## config.mk

```make
export PLATFORM = ihp-sg13g2
export DESIGN_NAME = hv_am_search_ctrl_flat
export DESIGN_NICKNAME = d
export VERILOG_FILES = /design/src/rtl/hv_am_search_ctrl_if.sv /design/src/rtl/hv_am_search_ctrl.sv /design/src/flat_wrapper.sv
export SDC_FILE = /design/constraint.sdc
export NUM_CORES = 1
export LEC_CHECK = 0
export ABC_AREA = 0
export BUFFER_PORTS_ARGS = -buffer_cell sg13g2_buf_2
export CAP_MARGIN = 30
export CELL_PAD_IN_SITES_DETAIL_PLACEMENT = 0
export CELL_PAD_IN_SITES_GLOBAL_PLACEMENT = 2
export CORE_MARGIN = 24
export CORE_UTILIZATION = 30
export CTS_CLUSTER_SIZE = 8
export DETAILED_ROUTE_END_ITERATION = 6
export GPL_ROUTABILITY_DRIVEN = 0
export PLACE_DENSITY = 0.83
export SLEW_MARGIN = 20
export SYNTH_ARGS = -nofsm -noshare
export SYNTH_HDL_FRONTEND = slang
export SYNTH_SLANG_ARGS = --single-unit
export TNS_END_PERCENT = 10
```

## constraint.sdc

```tcl
create_clock -name clk -period 5.39 [get_ports clk]
set_input_delay 0.539 -clock clk [delete_from_list [all_inputs] [get_ports clk]]
set_output_delay 0.539 -clock clk [all_outputs]
set_load 0.02 [all_outputs]
```

## src/rtl/hv_am_search_ctrl_if.sv

```systemverilog
// Bundle of query/AM storage read port, search handshake and result
// handshake for the folded associative-memory search controller.
// master: the surrounding system (query source, fold storage, result sink).
// slave : the search controller itself.

`ifndef DISTANCE_WIDTH
`define DISTANCE_WIDTH 11
`endif

interface hv_am_search_ctrl_if #(
    parameter int CLASS_WIDTH        = 3,
    parameter int AM_NUM_FOLDS_WIDTH = 4,
    parameter int AM_FOLD_WIDTH      = 200,
    parameter int DIST_W             = `DISTANCE_WIDTH
);
    logic                          query_valid;
    logic                          query_ready;
    logic                          mem_rd_en;
    logic [AM_NUM_FOLDS_WIDTH-1:0] fold_addr;
    logic [CLASS_WIDTH-1:0]        class_addr;
    logic [AM_FOLD_WIDTH-1:0]      query_fold;
    logic [AM_FOLD_WIDTH-1:0]      class_fold;
    logic                          dout_valid;
    logic                          dout_ready;
    logic [CLASS_WIDTH-1:0]        predicted_class;
    logic [DIST_W-1:0]             min_distance;

    modport master (
        output query_valid,
        input  query_ready,
        input  mem_rd_en,
        input  fold_addr,
        input  class_addr,
        output query_fold,
        output class_fold,
        input  dout_valid,
        output dout_ready,
        input  predicted_class,
        input  min_distance
    );

    modport slave (
        input  query_valid,
        output query_ready,
        output mem_rd_en,
        output fold_addr,
        output class_addr,
        input  query_fold,
        input  class_fold,
        output dout_valid,
        input  dout_ready,
        output predicted_class,
        output min_distance
    );
endinterface

```

## src/rtl/hv_am_search_ctrl.sv

```systemverilog
// Folded associative-memory search controller.
// Walks all class hypervectors class-major / fold-minor, XORs each class
// fold with the matching query fold, popcounts it, accumulates a Hamming
// distance per class and keeps the running argmin.
//
// state | meaning
// ------+-----------------------------------------------------------
// IDLE  | query_ready=1, waiting for query_valid
// RUN   | one fold read per cycle, NUM_CLASSES*AM_NUM_FOLDS cycles
// DRAIN | no read; consumes the fold returned for the final read
// DONE  | result valid, held until dout_ready

`ifndef DISTANCE_WIDTH
`define DISTANCE_WIDTH 11
`endif

module hv_binary_adder #(
    parameter int IN_WIDTH  = 200,
    parameter int OUT_WIDTH = `DISTANCE_WIDTH
) (
    input  logic [IN_WIDTH-1:0]  bits_i,
    output logic [OUT_WIDTH-1:0] count_o
);
    // Population count of the input word.
    always_comb begin
        count_o = '0;
        for (int i = 0; i < IN_WIDTH; i++) begin
            count_o = count_o + OUT_WIDTH'(bits_i[i]);
        end
    end
endmodule

module hv_am_search_ctrl #(
    parameter int NUM_CLASSES        = 5,
    parameter int CLASS_WIDTH        = 3,
    parameter int AM_NUM_FOLDS       = 10,
    parameter int AM_NUM_FOLDS_WIDTH = 4,
    parameter int AM_FOLD_WIDTH      = 200
) (
    input  logic                clk,
    input  logic                rst,
    hv_am_search_ctrl_if.slave  bus
);
    localparam int DIST_W = `DISTANCE_WIDTH;
    localparam logic [CLASS_WIDTH-1:0]        LAST_CLASS = CLASS_WIDTH'(NUM_CLASSES - 1);
    localparam logic [AM_NUM_FOLDS_WIDTH-1:0] LAST_FOLD  = AM_NUM_FOLDS_WIDTH'(AM_NUM_FOLDS - 1);

    typedef enum logic [1:0] {
        S_IDLE  = 2'd0,
        S_RUN   = 2'd1,
        S_DRAIN = 2'd2,
        S_DONE  = 2'd3
    } state_t;

    state_t                        state_q, state_d;
    logic                          query_ready_q, query_ready_d;
    logic                          mem_rd_en_q, mem_rd_en_d;
    logic [AM_NUM_FOLDS_WIDTH-1:0] fold_q, fold_d;
    logic [CLASS_WIDTH-1:0]        class_q, class_d;
    logic                          dout_valid_q, dout_valid_d;

    // Tag travelling alongside the one-cycle storage read latency.
    logic                          tag_vld_q;
    logic [AM_NUM_FOLDS_WIDTH-1:0] tag_fold_q;
    logic [CLASS_WIDTH-1:0]        tag_class_q;

    logic [DIST_W-1:0]             acc_q, acc_d;
    logic [DIST_W-1:0]             min_q, min_d;
    logic [CLASS_WIDTH-1:0]        pred_q, pred_d;

    logic [AM_FOLD_WIDTH-1:0]      xor_fold;
    logic [DIST_W-1:0]             fold_pop;
    logic [DIST_W-1:0]             acc_base;
    logic [DIST_W-1:0]             candidate;
    logic                          last_read;

    assign xor_fold = bus.query_fold ^ bus.class_fold;

    hv_binary_adder #(
        .IN_WIDTH  (AM_FOLD_WIDTH),
        .OUT_WIDTH (DIST_W)
    ) u_popcount (
        .bits_i  (xor_fold),
        .count_o (fold_pop)
    );

    assign last_read = (class_q == LAST_CLASS) && (fold_q == LAST_FOLD);

    // Sequencer next-state and registered control outputs.
    always_comb begin
        state_d       = state_q;
        query_ready_d = 1'b0;
        mem_rd_en_d   = 1'b0;
        fold_d        = fold_q;
        class_d       = class_q;
        dout_valid_d  = 1'b0;
        case (state_q)
            S_IDLE: begin
                fold_d  = '0;
                class_d = '0;
                if (bus.query_valid) begin
                    state_d     = S_RUN;
                    mem_rd_en_d = 1'b1;
                end else begin
                    query_ready_d = 1'b1;
                end
            end
            S_RUN: begin
                if (last_read) begin
                    state_d = S_DRAIN;
                    fold_d  = '0;
                    class_d = '0;
                end else begin
                    mem_rd_en_d = 1'b1;
                    if (fold_q == LAST_FOLD) begin
                        fold_d  = '0;
                        class_d = class_q + 1'b1;
                    end else begin
                        fold_d = fold_q + 1'b1;
                    end
                end
            end
            S_DRAIN: begin
                state_d      = S_DONE;
                dout_valid_d = 1'b1;
            end
            S_DONE: begin
                if (bus.dout_ready) begin
                    state_d       = S_IDLE;
                    query_ready_d = 1'b1;
                end else begin
                    dout_valid_d = 1'b1;
                end
            end
            default: begin
                state_d       = S_IDLE;
                query_ready_d = 1'b1;
            end
        endcase
    end

    // Distance accumulation and argmin tracking on the tagged return data.
    // Fold 0 reloads the accumulator so one class never leaks into the next;
    // with a single fold the load and the compare happen in the same cycle.
    always_comb begin
        acc_base  = (tag_fold_q == '0) ? '0 : acc_q;
        candidate = acc_base + fold_pop;
        acc_d     = acc_q;
        min_d     = min_q;
        pred_d    = pred_q;
        if (tag_vld_q) begin
            acc_d = candidate;
            if (tag_fold_q == LAST_FOLD) begin
                // Strict compare: a tie keeps the lower class index.
                if ((tag_class_q == '0) || (candidate < min_q)) begin
                    min_d  = candidate;
                    pred_d = tag_class_q;
                end
            end
        end
    end

    // State, control and datapath registers with synchronous reset.
    always_ff @(posedge clk) begin
        if (rst) begin
            state_q       <= S_IDLE;
            query_ready_q <= 1'b1;
            mem_rd_en_q   <= 1'b0;
            fold_q        <= '0;
            class_q       <= '0;
            dout_valid_q  <= 1'b0;
            tag_vld_q     <= 1'b0;
            tag_fold_q    <= '0;
            tag_class_q   <= '0;
            acc_q         <= '0;
            min_q         <= '0;
            pred_q        <= '0;
        end else begin
            state_q       <= state_d;
            query_ready_q <= query_ready_d;
            mem_rd_en_q   <= mem_rd_en_d;
            fold_q        <= fold_d;
            class_q       <= class_d;
            dout_valid_q  <= dout_valid_d;
            tag_vld_q     <= mem_rd_en_q;
            tag_fold_q    <= fold_q;
            tag_class_q   <= class_q;
            acc_q         <= acc_d;
            min_q         <= min_d;
            pred_q        <= pred_d;
        end
    end

    assign bus.query_ready     = query_ready_q;
    assign bus.mem_rd_en       = mem_rd_en_q;
    assign bus.fold_addr       = fold_q;
    assign bus.class_addr      = class_q;
    assign bus.dout_valid      = dout_valid_q;
    assign bus.predicted_class = pred_q;
    assign bus.min_distance    = min_q;

endmodule

```

## src/flat_wrapper.sv

```systemverilog
// flat-port wrapper written by rule: the top's interface ports become plain ports
module hv_am_search_ctrl_flat 
#(
    parameter int NUM_CLASSES        = 5,
    parameter int CLASS_WIDTH        = 3,
    parameter int AM_NUM_FOLDS       = 10,
    parameter int AM_NUM_FOLDS_WIDTH = 4,
    parameter int AM_FOLD_WIDTH      = 200
)
  (clk, rst, bus_query_valid, bus_query_ready, bus_mem_rd_en, bus_fold_addr, bus_class_addr, bus_query_fold, bus_class_fold, bus_dout_valid, bus_dout_ready, bus_predicted_class, bus_min_distance);
  hv_am_search_ctrl_if #(.CLASS_WIDTH(CLASS_WIDTH), .AM_NUM_FOLDS_WIDTH(AM_NUM_FOLDS_WIDTH), .AM_FOLD_WIDTH(AM_FOLD_WIDTH), .DIST_W((11))) bus_i ();
  input  logic clk;
  input  logic rst;
  input wire logic [$bits(bus_i.query_valid)-1:0] bus_query_valid;
  output wire logic [$bits(bus_i.query_ready)-1:0] bus_query_ready;
  output wire logic [$bits(bus_i.mem_rd_en)-1:0] bus_mem_rd_en;
  output wire logic [$bits(bus_i.fold_addr)-1:0] bus_fold_addr;
  output wire logic [$bits(bus_i.class_addr)-1:0] bus_class_addr;
  input wire logic [$bits(bus_i.query_fold)-1:0] bus_query_fold;
  input wire logic [$bits(bus_i.class_fold)-1:0] bus_class_fold;
  output wire logic [$bits(bus_i.dout_valid)-1:0] bus_dout_valid;
  input wire logic [$bits(bus_i.dout_ready)-1:0] bus_dout_ready;
  output wire logic [$bits(bus_i.predicted_class)-1:0] bus_predicted_class;
  output wire logic [$bits(bus_i.min_distance)-1:0] bus_min_distance;
  assign bus_i.query_valid = bus_query_valid;
  assign bus_query_ready = bus_i.query_ready;
  assign bus_mem_rd_en = bus_i.mem_rd_en;
  assign bus_fold_addr = bus_i.fold_addr;
  assign bus_class_addr = bus_i.class_addr;
  assign bus_i.query_fold = bus_query_fold;
  assign bus_i.class_fold = bus_class_fold;
  assign bus_dout_valid = bus_i.dout_valid;
  assign bus_i.dout_ready = bus_dout_ready;
  assign bus_predicted_class = bus_i.predicted_class;
  assign bus_min_distance = bus_i.min_distance;
  hv_am_search_ctrl #(.NUM_CLASSES(NUM_CLASSES), .CLASS_WIDTH(CLASS_WIDTH), .AM_NUM_FOLDS(AM_NUM_FOLDS), .AM_NUM_FOLDS_WIDTH(AM_NUM_FOLDS_WIDTH), .AM_FOLD_WIDTH(AM_FOLD_WIDTH)) u_core (.clk(clk), .rst(rst), .bus(bus_i));
endmodule
```

---- Word-level counts from Yosys, hierarchy flattened ----
Index checks and enable logic that the tools add are counted.
W data, S select, Z words.
cells by class
  reductions and logical operators ........ 9
  bitwise logic cells ..................... 1
  $add $sub $neg .......................... 202
  equal/unequal tests ..................... 10
  mux-type cells .......................... 19
  order comparisons ....................... 1
operators with widths
  operator               number
  $add A11 B1 Y11        189
  $xor A200 B200 Y200    1
  $add A10 B1 Y11        1
  $add A11 B11 Y11       1
  $lt A11 B11 Y1         1
  $mux W11               1
  $add A9 B1 Y10         1
  $add A8 B1 Y9          1
  $add A7 B1 Y8          1
  $eq A4 B4 Y1 const B   2
  $mux W4                2
  $pmux W2 S4            1
  $pmux W4 S2            1
  $add A6 B1 Y7          1
  $add A5 B1 Y6          1
  $mux W2                3
  $mux W3                2
  $pmux W1 S2            3
  $pmux W3 S2            1
  $reduce_and A3 Y1      2
  $add A4 B1 Y5          1
  $mux W1                5
  $add A3 B1 Y4          1
  $add A4 B1 Y4 const B  1
  16 further kinds       18
word-level totals
  word-level logic and storage cells ...... 254
  register bits after elaboration ......... 45

---- Longest topological paths before layout ----
Gate-level depths: netlist (run 1).
  depth in word-level cells ............... 204
  depth in mapped cells ................... 42
  gate-level depth less buffers ........... 29

---- Cells and area by module ----
From an unflattened synthesis (run 1), not the netlist that was laid out.
second synthesis, totals
  cell total of the unflattened synthesis .. 2443
  area, all modules ....................... 27823.9 um2
by module, submodules not included
  module             cells an instance  area each (um2)  instances  seq. area each (um2)
  hv_binary_adder    1775               18373.2          1          0.0
  hv_am_search_ctrl  668                9450.7           1          2204.5

---- Least setup slack after synthesis (run 1) ----
Ideal clock, no wire load.
  path kind ............................... input to register
  from .................................... input bus_query_fold[140]
  to ...................................... register u_core.min_q[0], in the netlist u_core.bus.min_distance[0]
  data required time ...................... 5268 ps
  library setup time ...................... 122 ps
  data arrival time ....................... 5189 ps
  stages .................................. 40
  path slack .............................. 79 ps
  path buffers ............................ 11
  path through ............................ xnor2_1 > buf_1 > a21oi_1 > or4_1 > buf_1 > nand3_1 > buf_1 > a21o_1 > nand4_1 > o21ai_1 > buf_1 > a221oi_1 > or4_1 > buf_1 > o21ai_1 > buf_1 > and4_1 > or3_1 > (+4 left out) > nand4_1 > xnor2_1 > a221oi_1 > nor2_2 > xnor2_1 > nand2_1 > a221oi_1 > or3_1 > buf_4 > xnor2_1 > a22oi_1 > a221oi_1 > or4_1 > a221oi_1 > buf_2 > and2_1 > buf_8 > mux2_1
on the way
  longest elaborated chain between the ends .. 65
ends and longest elaborated chain
  item                               line                      RTL
  start, declared                    flat_wrapper.sv:19        input wire logic [$bits(bus_i.query_fold)-1:0] bus_query_fold;
  $xor A200 B200 Y200 (*)            hv_am_search_ctrl.sv:77   assign xor_fold = bus.query_fold ^ bus.class_fold;
  $add A11 B1 Y11 (*) (60 in a row)  hv_am_search_ctrl.sv:28   count_o = count_o + OUT_WIDTH'(bits_i[i]);
  $add A11 B11 Y11 (*)               hv_am_search_ctrl.sv:147  candidate = acc_base + fold_pop;
  $lt A11 B11 Y1                     hv_am_search_ctrl.sv:155  if ((tag_class_q == '0) || (candidate < min_q)) begin
  $logic_or A1 B1 Y1                 hv_am_search_ctrl.sv:155
  $reduce_and A3 Y1 (no line)        -
  end signal, assigned               hv_am_search_ctrl.sv:189  min_q <= min_d;
  end, declared                      hv_am_search_ctrl.sv:68   logic [DIST_W-1:0] min_q, min_d;
Mark *: on every way between the ends. The rest lies on a longest branch, timed or not.
A chain may end at the register's enable or synchronous reset.

---- Worst setup path after layout (run 1) ----
  from .................................... input bus_query_fold[36]
  to ...................................... register u_core.min_q[3], in the netlist u_core.bus.min_distance[3]
on the way
  longest elaborated chain between the ends .. 169
ends and longest elaborated chain
  item                                line
  $xor A200 B200 Y200 (*)             hv_am_search_ctrl.sv:77
  $add A11 B1 Y11 (*) (164 in a row)  hv_am_search_ctrl.sv:28
  $add A11 B11 Y11 (*)                hv_am_search_ctrl.sv:147
  $lt A11 B11 Y1                      hv_am_search_ctrl.sv:155
  $logic_or A1 B1 Y1                  hv_am_search_ctrl.sv:155
  $reduce_and A3 Y1 (no line)         -
Marked as above.

==> results of run 1 <==
-- cells by family after synthesis --
| family | share of synthesized area |
|---|---|
| buffers and inverters | 0.06576 |
| and+or+nand+nor | 0.2931 |
| other | 0.0002856 |
| DFF | 0.08675 |
| AOI/OAI and AO/OA | 0.2018 |
| xor gates and xnor gates | 0.3387 |
| muxes | 0.01357 |
-- worst paths after layout --
check                       start  cells past startpoint                    endpoint  slack [ns]
min          u_core.bus.mem_rd_en                      1            u_core.tag_vld_q        0.31
min reg2reg  u_core.bus.mem_rd_en                      1            u_core.tag_vld_q        0.31
max            bus_query_fold[36]                     35  u_core.bus.min_distance[3]        0.04
max reg2reg  u_core.tag_fold_q[2]                     33  u_core.bus.min_distance[3]        0.30
-- routing by layer --
layer | up-vias | routed length (um) | global-route usage
Metal5 | - | 7 | 0
Metal4 | 2 | 1219 | 0.0002921
Metal3 | 238 | 31860 | 0.1272
Metal2 | 6951 | 34020 | 0.1640
Metal1 | 8898 | - | -
-- what timing repair did --
action	4_1_cts	5_1_grt
hold buffers	0	0
resized for setup	0	20
endpoints found under the hold margin	0	0
endpoints found under the setup margin	0	14
setup buffers	0	46
-- flip-flops by register name (all words and copies together), names as in the netlist, 2 cells and up --
register	flops
u_core.bus.predicted_class	3
u_core.acc_q	11
u_core.bus.class_addr	3
u_core.state_q	2
u_core.bus.fold_addr	4
u_core.tag_class_q	3
u_core.tag_fold_q	4
u_core.bus.min_distance	11
-- Yosys cell counts --
cell type,n,area share
nand3_1,79,0.028
a221oi_1,32,0.018
xor2_1,143,0.082
nor2b_1,29,0.010
buf_2,17,0.0061
and4_1,19,0.011
nor4_1,11,0.0047
nand2_1,216,0.062
and3_1,20,0.010
tiehi,1,0.00029
a21oi_2,5,0.0029
or4_1,11,0.0063
and2_1,51,0.018
nand3b_1,14,0.0070
nor3_1,41,0.015
buf_8,2,0.0019
and3_2,1,0.00050
inv_1,50,0.011
xnor2_1,450,0.26
o21ai_1,174,0.062
or2_1,61,0.022
dfrbpq_1,45,0.087
a21oi_1,147,0.052
a21o_1,90,0.045
nand2b_1,22,0.0079
buf_4,2,0.0011
nand4_1,62,0.027
a21o_2,1,0.00057
nor2_2,1,0.00043
a22oi_1,48,0.020
or3_1,33,0.016
buf_1,161,0.046
nand2_2,1,0.00043
mux2_1,19,0.014
nor2_1,159,0.045
nor4_2,2,0.0017
-- worst max-delay path: cells and delay by family --
| kind | cells | cell delay [ns] |
|---|---|---|
| and+or+nand+nor | 11 | 1.70 |
| AOI/OAI and AO/OA | 11 | 1.51 |
| buffers and inverters | 7 | 0.74 |
| xor gates and xnor gates | 4 | 0.57 |
| muxes | 2 | 0.33 |
-- through the flow --
stage	utilization	hold WS [ns]	setup slack [ns]	instance area (um^2)	TNS (ns)
4_1_cts	0.3753	0.3128	0.01982	31360	0
6_report	0.3808	0.3091	0.03526	31820	0
3_5_place_dp	0.3702	0.3053	-0.1317	30930	-1.549
5_1_grt	0.3808	0.3373	-0.4153	31820	-4.991
2_1_floorplan	-	0.2835	0.07900	25730	0
3_3_place_gp	0.3702	0.2955	-0.03224	30930	-0.2864
-- layout make-up --
class	count	area, um^2
fillers	5605	51740
multi-input cells	1942	21570
repair buffers	828	7025
flip-flops and latches	45	2205
clock buffers	9	408.2
tie cells	45	326.6
inverters	50	272.2
clock inverters	3	16.33
==> flow_summary.ini, run 1 <==
[status]
status = complete, no violations

[timing]
rsz0062_at_grt = true
final_min_period_over_clock_period = 0.9935
drv_fanout = 0
max_slew.worst_pin.slew_ns = 0.4330
slew_violations = 0
skew_ns = 0.001579
setup-violations-final = 0
hold_viol_final = 0
fmax_mhz = 186.8
min_period_ns = 5.355
slew_headroom = 0.8273

[run]
cap_viol_max_count = 0

[placement]
placedCellCount = 2865
io_buffer_count = 427
hpwl_um = 60640

[grt]
antenna_found_initial = 0
grt_pass1_vias = 16300
track_usage = 0.07208
grt_pass1_wl_um = 101400
grt_start_max_net_pins = 9
grt_overflow = 0

[yosys]
synth_area_um2 = 25410
avgSynthCellArea_um2 = 11.45
synth.distinct_cells = 36
syn_inst = 2220
ys_seq_elements = 45
ys_seq_area_frac = 0.08675
synth.yosys.warnings = 1

[worst_setup_path]
cp-end-kind = flip-flop
cp_common_cell = o21ai_1
cp.required_ns = 5.43
critPathArrivalTime_ns = 5.39
crit_path_top_delay_cell = a21o_1
cp-start-kind = primary input
critical_path_class = primary input to flip-flop
path_max_fanout = 6
max_stage_delay_ns = 0.23

[clock_tree]
htreeDepth = 3
cts_inserted_buffers = 9
cts_root_buf = buf_16
tritoncts = done
clkTransAtPathRegs_ns = 0.02
clk_latency_ns = 0.16
clkSinkCount = 45
clk_path_buf_depth = 2

[floorplan]
pin_count = 428
core_um2 = 83560
die_y_um = 339.0
tapCellCount = 0
fp.dieArea_um2 = 115000
placementRows = 76
die_w_um = 339.0
initial_core_util = 0.3041

[route]
postRouteAntennaNets = 0
wirelength_um = 67100
drcViolationCount = 0
via_count = 16090
routedWlPerCell_um = 22.96
drtIter0Drc = 660
drt_first_pass_iters = 4
viasPerCell = 5.506

[layout]
final_cell_mix = buf_2 (459), xnor2_1 (450), buf_1 (358), nand2_1 (215), o21ai_1 (174)
area_growth_pct = 25.23
drive_gt1_frac = 0.1711
final_common_cell = buf_2
diodes = 0
nets = 3325
stdcell_count = 2922

[min_path]
hp-class = flip-flop to flip-flop
Power of run 1 is left out: the tool's default activity adds up to more than one toggle a clock period on the data nets, which glitch-free logic cannot reach.
==> inputs of run 2 (changes only) <==
--- a/config.mk
+++ b/config.mk
@@ -15,9 +15,10 @@
 export CTS_CLUSTER_SIZE = 8
 export DETAILED_ROUTE_END_ITERATION = 6
 export GPL_ROUTABILITY_DRIVEN = 0
-export PLACE_DENSITY = 0.83
+export PLACE_DENSITY = 0.82
 export SLEW_MARGIN = 20
 export SYNTH_ARGS = -nofsm -noshare
 export SYNTH_HDL_FRONTEND = slang
+export SYNTH_HIERARCHICAL = 1
 export SYNTH_SLANG_ARGS = --single-unit
 export TNS_END_PERCENT = 10
==> run 2 against run 1 <==
The run now ends with setup timing unresolved; register-to-register slack improved by 2.2 ns; via count up 18%; global-route usage increased by 0.57 points; routed wire length up 13%; synthesized cell count is 10% higher; first-iteration DRC count rose by 23%; flip-flop and latch count unchanged; clock skew rose by 0.0024 ns; critical endpoint is now u_core/bus.min_distance[6]; largest cell class unchanged.
==> flow_summary.ini, run 2 <==
[floorplan]
fp.dieArea_um2 = 124300
initial_core_util = 0.3062
die_y_um = 352.6
tapCellCount = 0
die_w_um = 352.6
placementRows = 79
core_um2 = 90880
pin_count = 428

[yosys]
synth.distinct_cells = 40
synth_top_cells_by_area = xnor2_1 (16%), xor2_1 (15%), dfrbpq_1 (7.9%), o21ai_1 (6.8%), a21oi_1 (5.9%)
synth_top_area_frac = 0.1565
syn_inst = 2443
ys_seq_elements = 45
synth_common_cells = xnor2_1 (300), xor2_1 (286), o21ai_1 (210)
synth_area_um2 = 27830
synth.most_common_cell = xnor2_1
ys_seq_area_frac = 0.07923
synth.yosys.warnings = 5
avgSynthCellArea_um2 = 11.39
synthFlopType = dfrbpq_1
yosys.area.top_type = xnor2_1

[route]
wl_metal3_um = 37360
wirelength_um = 76070
viasPerCell = 5.243
routedWlPerCell_um = 20.94
postRouteAntennaNets = 0
top_layer = Metal5
drt_first_pass_iters = 5
drtIter0Drc = 809
dr_wl_metal4_um = 1339
via_count = 19050
drt-metal2-wl_um = 37360
drcViolationCount = 0

[timing]
max_slew.worst_pin.slew_ns = 0.7329
drv_fanout = 0
min_period_ns = 6.288
setup_tns_ns = -13.24
worst_slack_ns = -0.8983
hold_slack_ns = 0.2818
final_min_period_over_clock_period = 1.167
fmax_mhz = 159.0
skew_ns = 0.004019
rsz0062_at_grt = true
slew_headroom = 0.7077
hold_viol_final = 0
slew_violations = 0
setup-violations-final = 21

[worst_setup_path]
path_max_fanout = 6
cp-start-kind = primary input
max_stage_delay_ns = 0.23
rr_worst_depth = 17
critPathArrivalTime_ns = 6.31
r2r_slack_ns = 2.45
cp.required_ns = 5.41
r2r-end = u_core/bus.min_distance[6]
r2r_start = u_core/tag_fold_q[2]
critical_path_class = primary input to flip-flop
cp_common_cell = buf_2
cp-end-kind = flip-flop
crit_path_top_delay_cell = xnor2_1

[min_path]
hp-class = flip-flop to flip-flop
worstHoldStart = u_core/bus.mem_rd_en
holdPathEnd = u_core/tag_vld_q
min_path_cells = 1

[status]
violations = setup timing
status = complete, but fails checks

[placement]
io_buffer_count = 427
placedCellCount = 3561
hpwl_um = 68200

[run]
cap_viol_max_count = 0

[grt]
track_usage = 0.07778
grt_start_max_net_pins = 12
grt_pass1_vias = 19670
grt_pass1_wl_um = 118900
grt_overflow = 0
antenna_found_initial = 0

[layout]
nets = 4036
final_common_cell = buf_1
final_cell_mix = buf_1 (859), buf_2 (496), xnor2_1 (300), xor2_1 (286), o21ai_1 (210)
stdcell_count = 3633
area_growth_pct = 35.43
postLayoutCoreUtil = 0.4147
num-fill-cells = 6049
drive_gt1_frac = 0.1574
diodes = 0

[clock_tree]
cts_root_buf = buf_16
clkTransAtPathRegs_ns = 0.02
clk_latency_ns = 0.16
cts_hold_buf = 0
clkSinkCount = 45
cts_inserted_buffers = 9
htreeDepth = 3
tritoncts = done
clk_path_buf_depth = 2
[run 2: cell types whose count changed after synthesis, moves of 19 or more]
cell,previous run,this run
a21o_1,90,65
xor2_1,143,286
nand2_1,216,184
o21ai_1,174,210
a221oi_1,32,60
nor2_1,159,181
nand4_1,62,43
nor4_1,11,43
buf_1,161,195
nor3_1,41,81
xnor2_1,450,300
nand2b_1,22,43
a21oi_1,147,180
[run 2: cell families (layout without fill, tap and decap cells)]
logic type	after synthesis	after routing	synth area share
AO/OA/AOI/OAI	567	567	0.2092
XOR/XNOR	586	586	0.3057
buffers and inverters	312	1456	0.09710
flip-flops	45	45	0.07923
multiplexers	25	25	0.01630
other	2	48	0.0005217
AND/OR/NAND/NOR	906	906	0.2919
[run 2: per-layer routing]
layer / track usage / vias up
Metal4: 0.0003074 / 2
Metal3: 0.1401 / 309
Metal5: 0 / -
Metal1: - / 10640
Metal2: 0.1735 / 8099
[run 2: cell type report]
type / count / area (um^2) / area share
tie cells: 48 / 348.4 / 0.009244
inverters: 61 / 332.0 / 0.008811
repair buffers: 1383 / 11350 / 0.3012
clock buffers: 9 / 408.2 / 0.01083
flip-flops and latches: 45 / 2205 / 0.05850
multi-input cells: 2084 / 23030 / 0.6110
clock inverters: 3 / 16.33 / 0.0004333
[run 2: worst max path at each step]
stage | cells past startpoint | to | startpoint | slack (ns)
after floorplan | 43 | u_core/bus.min_distance[9] | bus_class_fold[126] | -0.69
after global placement | 44 | u_core/bus.predicted_class[0] | bus_query_fold[0] | -1.04
after detailed placement | 46 | u_core/bus.min_distance[1] | bus_query_fold[0] | -1.21
after CTS | 42 | u_core/bus.min_distance[1] | bus_query_fold[0] | -0.84
after global routing | 44 | u_core/bus.min_distance[6] | bus_query_fold[0] | -1.43
final | 45 | u_core/bus.min_distance[6] | bus_class_fold[148] | -0.90
[run 2: what timing repair did]
action | 4_1_cts | 5_1_grt
setup buffers | 31 | 29
setup endpoints to repair | 21 | 23
cloned | 0 | 0
resized for setup | 15 | 8
pin swaps | 38 | 43
[run 2: worst max-delay path: cells and delay by family]
family | cells | cell delay (ns)
AOI/OAI and AO/OA | 12 | 1.53
buffers and inverters | 8 | 0.90
xor gates and xnor gates | 7 | 1.04
and+or+nand+nor | 17 | 2.16
muxes | 1 | 0.17
[run 2: stage by stage]
step | cell area (um^2) | setup WS (ns)
after detailed placement | 36630 | -1.205
after global placement | 36630 | -1.043
after global routing | 37690 | -1.431
final | 37690 | -0.8983
after CTS | 37390 | -0.8368
after floorplan | 28180 | -0.6860
Power of run 2 is left out for the same reason.
==> inputs of run 3 (changes only) <==
--- a/config.mk
+++ b/config.mk
@@ -10,7 +10,8 @@
 export CAP_MARGIN = 30
 export CELL_PAD_IN_SITES_DETAIL_PLACEMENT = 0
 export CELL_PAD_IN_SITES_GLOBAL_PLACEMENT = 2
-export CORE_MARGIN = 24
+export CORE_ASPECT_RATIO = 1.1
+export CORE_MARGIN = 20
 export CORE_UTILIZATION = 30
 export CTS_CLUSTER_SIZE = 8
 export DETAILED_ROUTE_END_ITERATION = 6
==> run 3 against run 2 <==
The run still ends with setup timing unresolved; global-route usage about the same; routed wire length is 3.4% lower; non-clock buffer count grew 29; final area increased by 1.1%; critical path depth up 6; register-to-register slack better by 0.22 ns; die area down 4.5%.
==> flow_summary.ini, run 3 (synthesis gave the netlist of run 2 again) <==
[status]
status = complete, but fails checks
violations = setup timing

[run]
cap_viol_max_count = 0

[timing]
drv_fanout = 0
setup-violations-final = 19
rsz0062_at_grt = true
slew_violations = 0
fmax_mhz = 161.3
setup_tns_ns = -11.88
hold_slack_ns = 0.2805
worst_slack_ns = -0.8103
max_slew.worst_pin.slew_ns = 0.4209
final_min_period_over_clock_period = 1.150
hold_viol_final = 0
skew_ns = 0.003206
min_period_ns = 6.200
slew_headroom = 0.8321

[clock_tree]
cts_root_buf = buf_16
clkSinkCount = 45
tritoncts = done
clk_latency_ns = 0.16
clkTransAtPathRegs_ns = 0.02
htreeDepth = 3
clk_path_buf_depth = 2
cts_inserted_buffers = 9

[floorplan]
placementRows = 83
die_w_um = 330.4
initial_core_util = 0.3059
fp.dieArea_um2 = 118700
die_y_um = 359.4
tapCellCount = 0
core_um2 = 90960
pin_count = 428

[layout]
area_growth_pct = 36.97
final_cell_mix = buf_1 (860), buf_2 (526), xnor2_1 (300), xor2_1 (286), o21ai_1 (210)
diodes = 0
postLayoutCoreUtil = 0.4190
nets = 4065
drive_gt1_frac = 0.1720
stdcell_count = 3662
final_common_cell = buf_1

[route]
postRouteAntennaNets = 0
via_count = 19160
routedWlPerCell_um = 20.06
drcViolationCount = 0
wl_metal3_um = 34090
wirelength_um = 73480
drtIter0Drc = 804
drt-metal2-wl_um = 37780
drt_first_pass_iters = 5
viasPerCell = 5.231
dr_wl_metal4_um = 1602

[worst_setup_path]
r2r_start = u_core/tag_fold_q[2]
r2r-end = u_core/bus.min_distance[6]
max_stage_delay_ns = 0.22
cp_common_cell = buf_1
cp.required_ns = 5.44
rr_worst_depth = 16
crit_path_top_delay_cell = xnor2_1
critical_path_class = primary input to flip-flop
cp-start-kind = primary input
cp-end-kind = flip-flop
critPathArrivalTime_ns = 6.25
r2r_slack_ns = 2.67
path_max_fanout = 6

[grt]
grt_pass1_wl_um = 114200
track_usage = 0.07787
antenna_found_initial = 0
grt_overflow = 0
grt_pass1_vias = 19110
grt_start_max_net_pins = 12

[placement]
placedCellCount = 3573
io_buffer_count = 427
hpwl_um = 65640

[min_path]
worstHoldStart = u_core/bus.mem_rd_en
min_path_cells = 1
hp-class = flip-flop to flip-flop
holdPathEnd = u_core/tag_vld_q
## run 3: changes by cell type in the layout (fill, tap and decap cells not counted), sizes merged
cell,previous run,this run
buf,1392,1421
## run 3: worst max-delay path by stage
stage	startpoint	to	depth (start not counted)
after floorplan	bus_class_fold[126]	u_core/bus.min_distance[9]	43
after global placement	bus_query_fold[0]	u_core/bus.min_distance[4]	44
after detailed placement	bus_class_fold[3]	u_core/bus.min_distance[0]	46
after CTS	bus_class_fold[196]	u_core/bus.min_distance[0]	46
after global routing	bus_query_fold[0]	u_core/bus.min_distance[2]	50
final	bus_query_fold[196]	u_core/bus.min_distance[9]	51
## run 3: layout make-up
| cell class | instances | area, um^2 |
|---|---|---|
| fill | 6000 | 52850 |
| multi-input combinational | 2084 | 23200 |
| timing repair buffer | 1412 | 11610 |
| sequential | 45 | 2205 |
| clock buffer | 9 | 408.2 |
| tie | 48 | 348.4 |
| inverter | 61 | 332.0 |
| clock inverter | 3 | 16.33 |
## run 3: stage by stage
step	setup WS [ns]	cell area, um^2
after global placement	-0.8611	36670
after global routing	-1.353	38110
after detailed placement	-1.023	36670
after CTS	-0.6878	37650
after floorplan	-0.6860	28180
final	-0.8103	38110
## run 3: worst max-delay path: cells and delay by family
kind | cells | cell delay, ns
xor gates and xnor gates | 13 | 1.83
buffers and inverters | 19 | 1.56
and+or+nand+nor | 12 | 1.29
AOI/OAI and AO/OA | 5 | 0.72
muxes | 2 | 0.32
## run 3: repair_timing
action	in CTS	in global routing
pin swaps	58	66
gates resized for setup	37	34
cloned	0	0
endpoints found under the setup margin	20	22
hold buffers	0	0
setup buffers	47	33
hold endpoints to repair	0	0
## run 3: metal layers
metal	vias up	track usage	share of wire
Metal5	-	0	0
Metal2	8086	0.1801	0.51
Metal3	362	0.1350	0.46
Metal4	0	0.0003224	0.022
Metal1	10710	-	-
Power of run 3 is left out for the same reason.
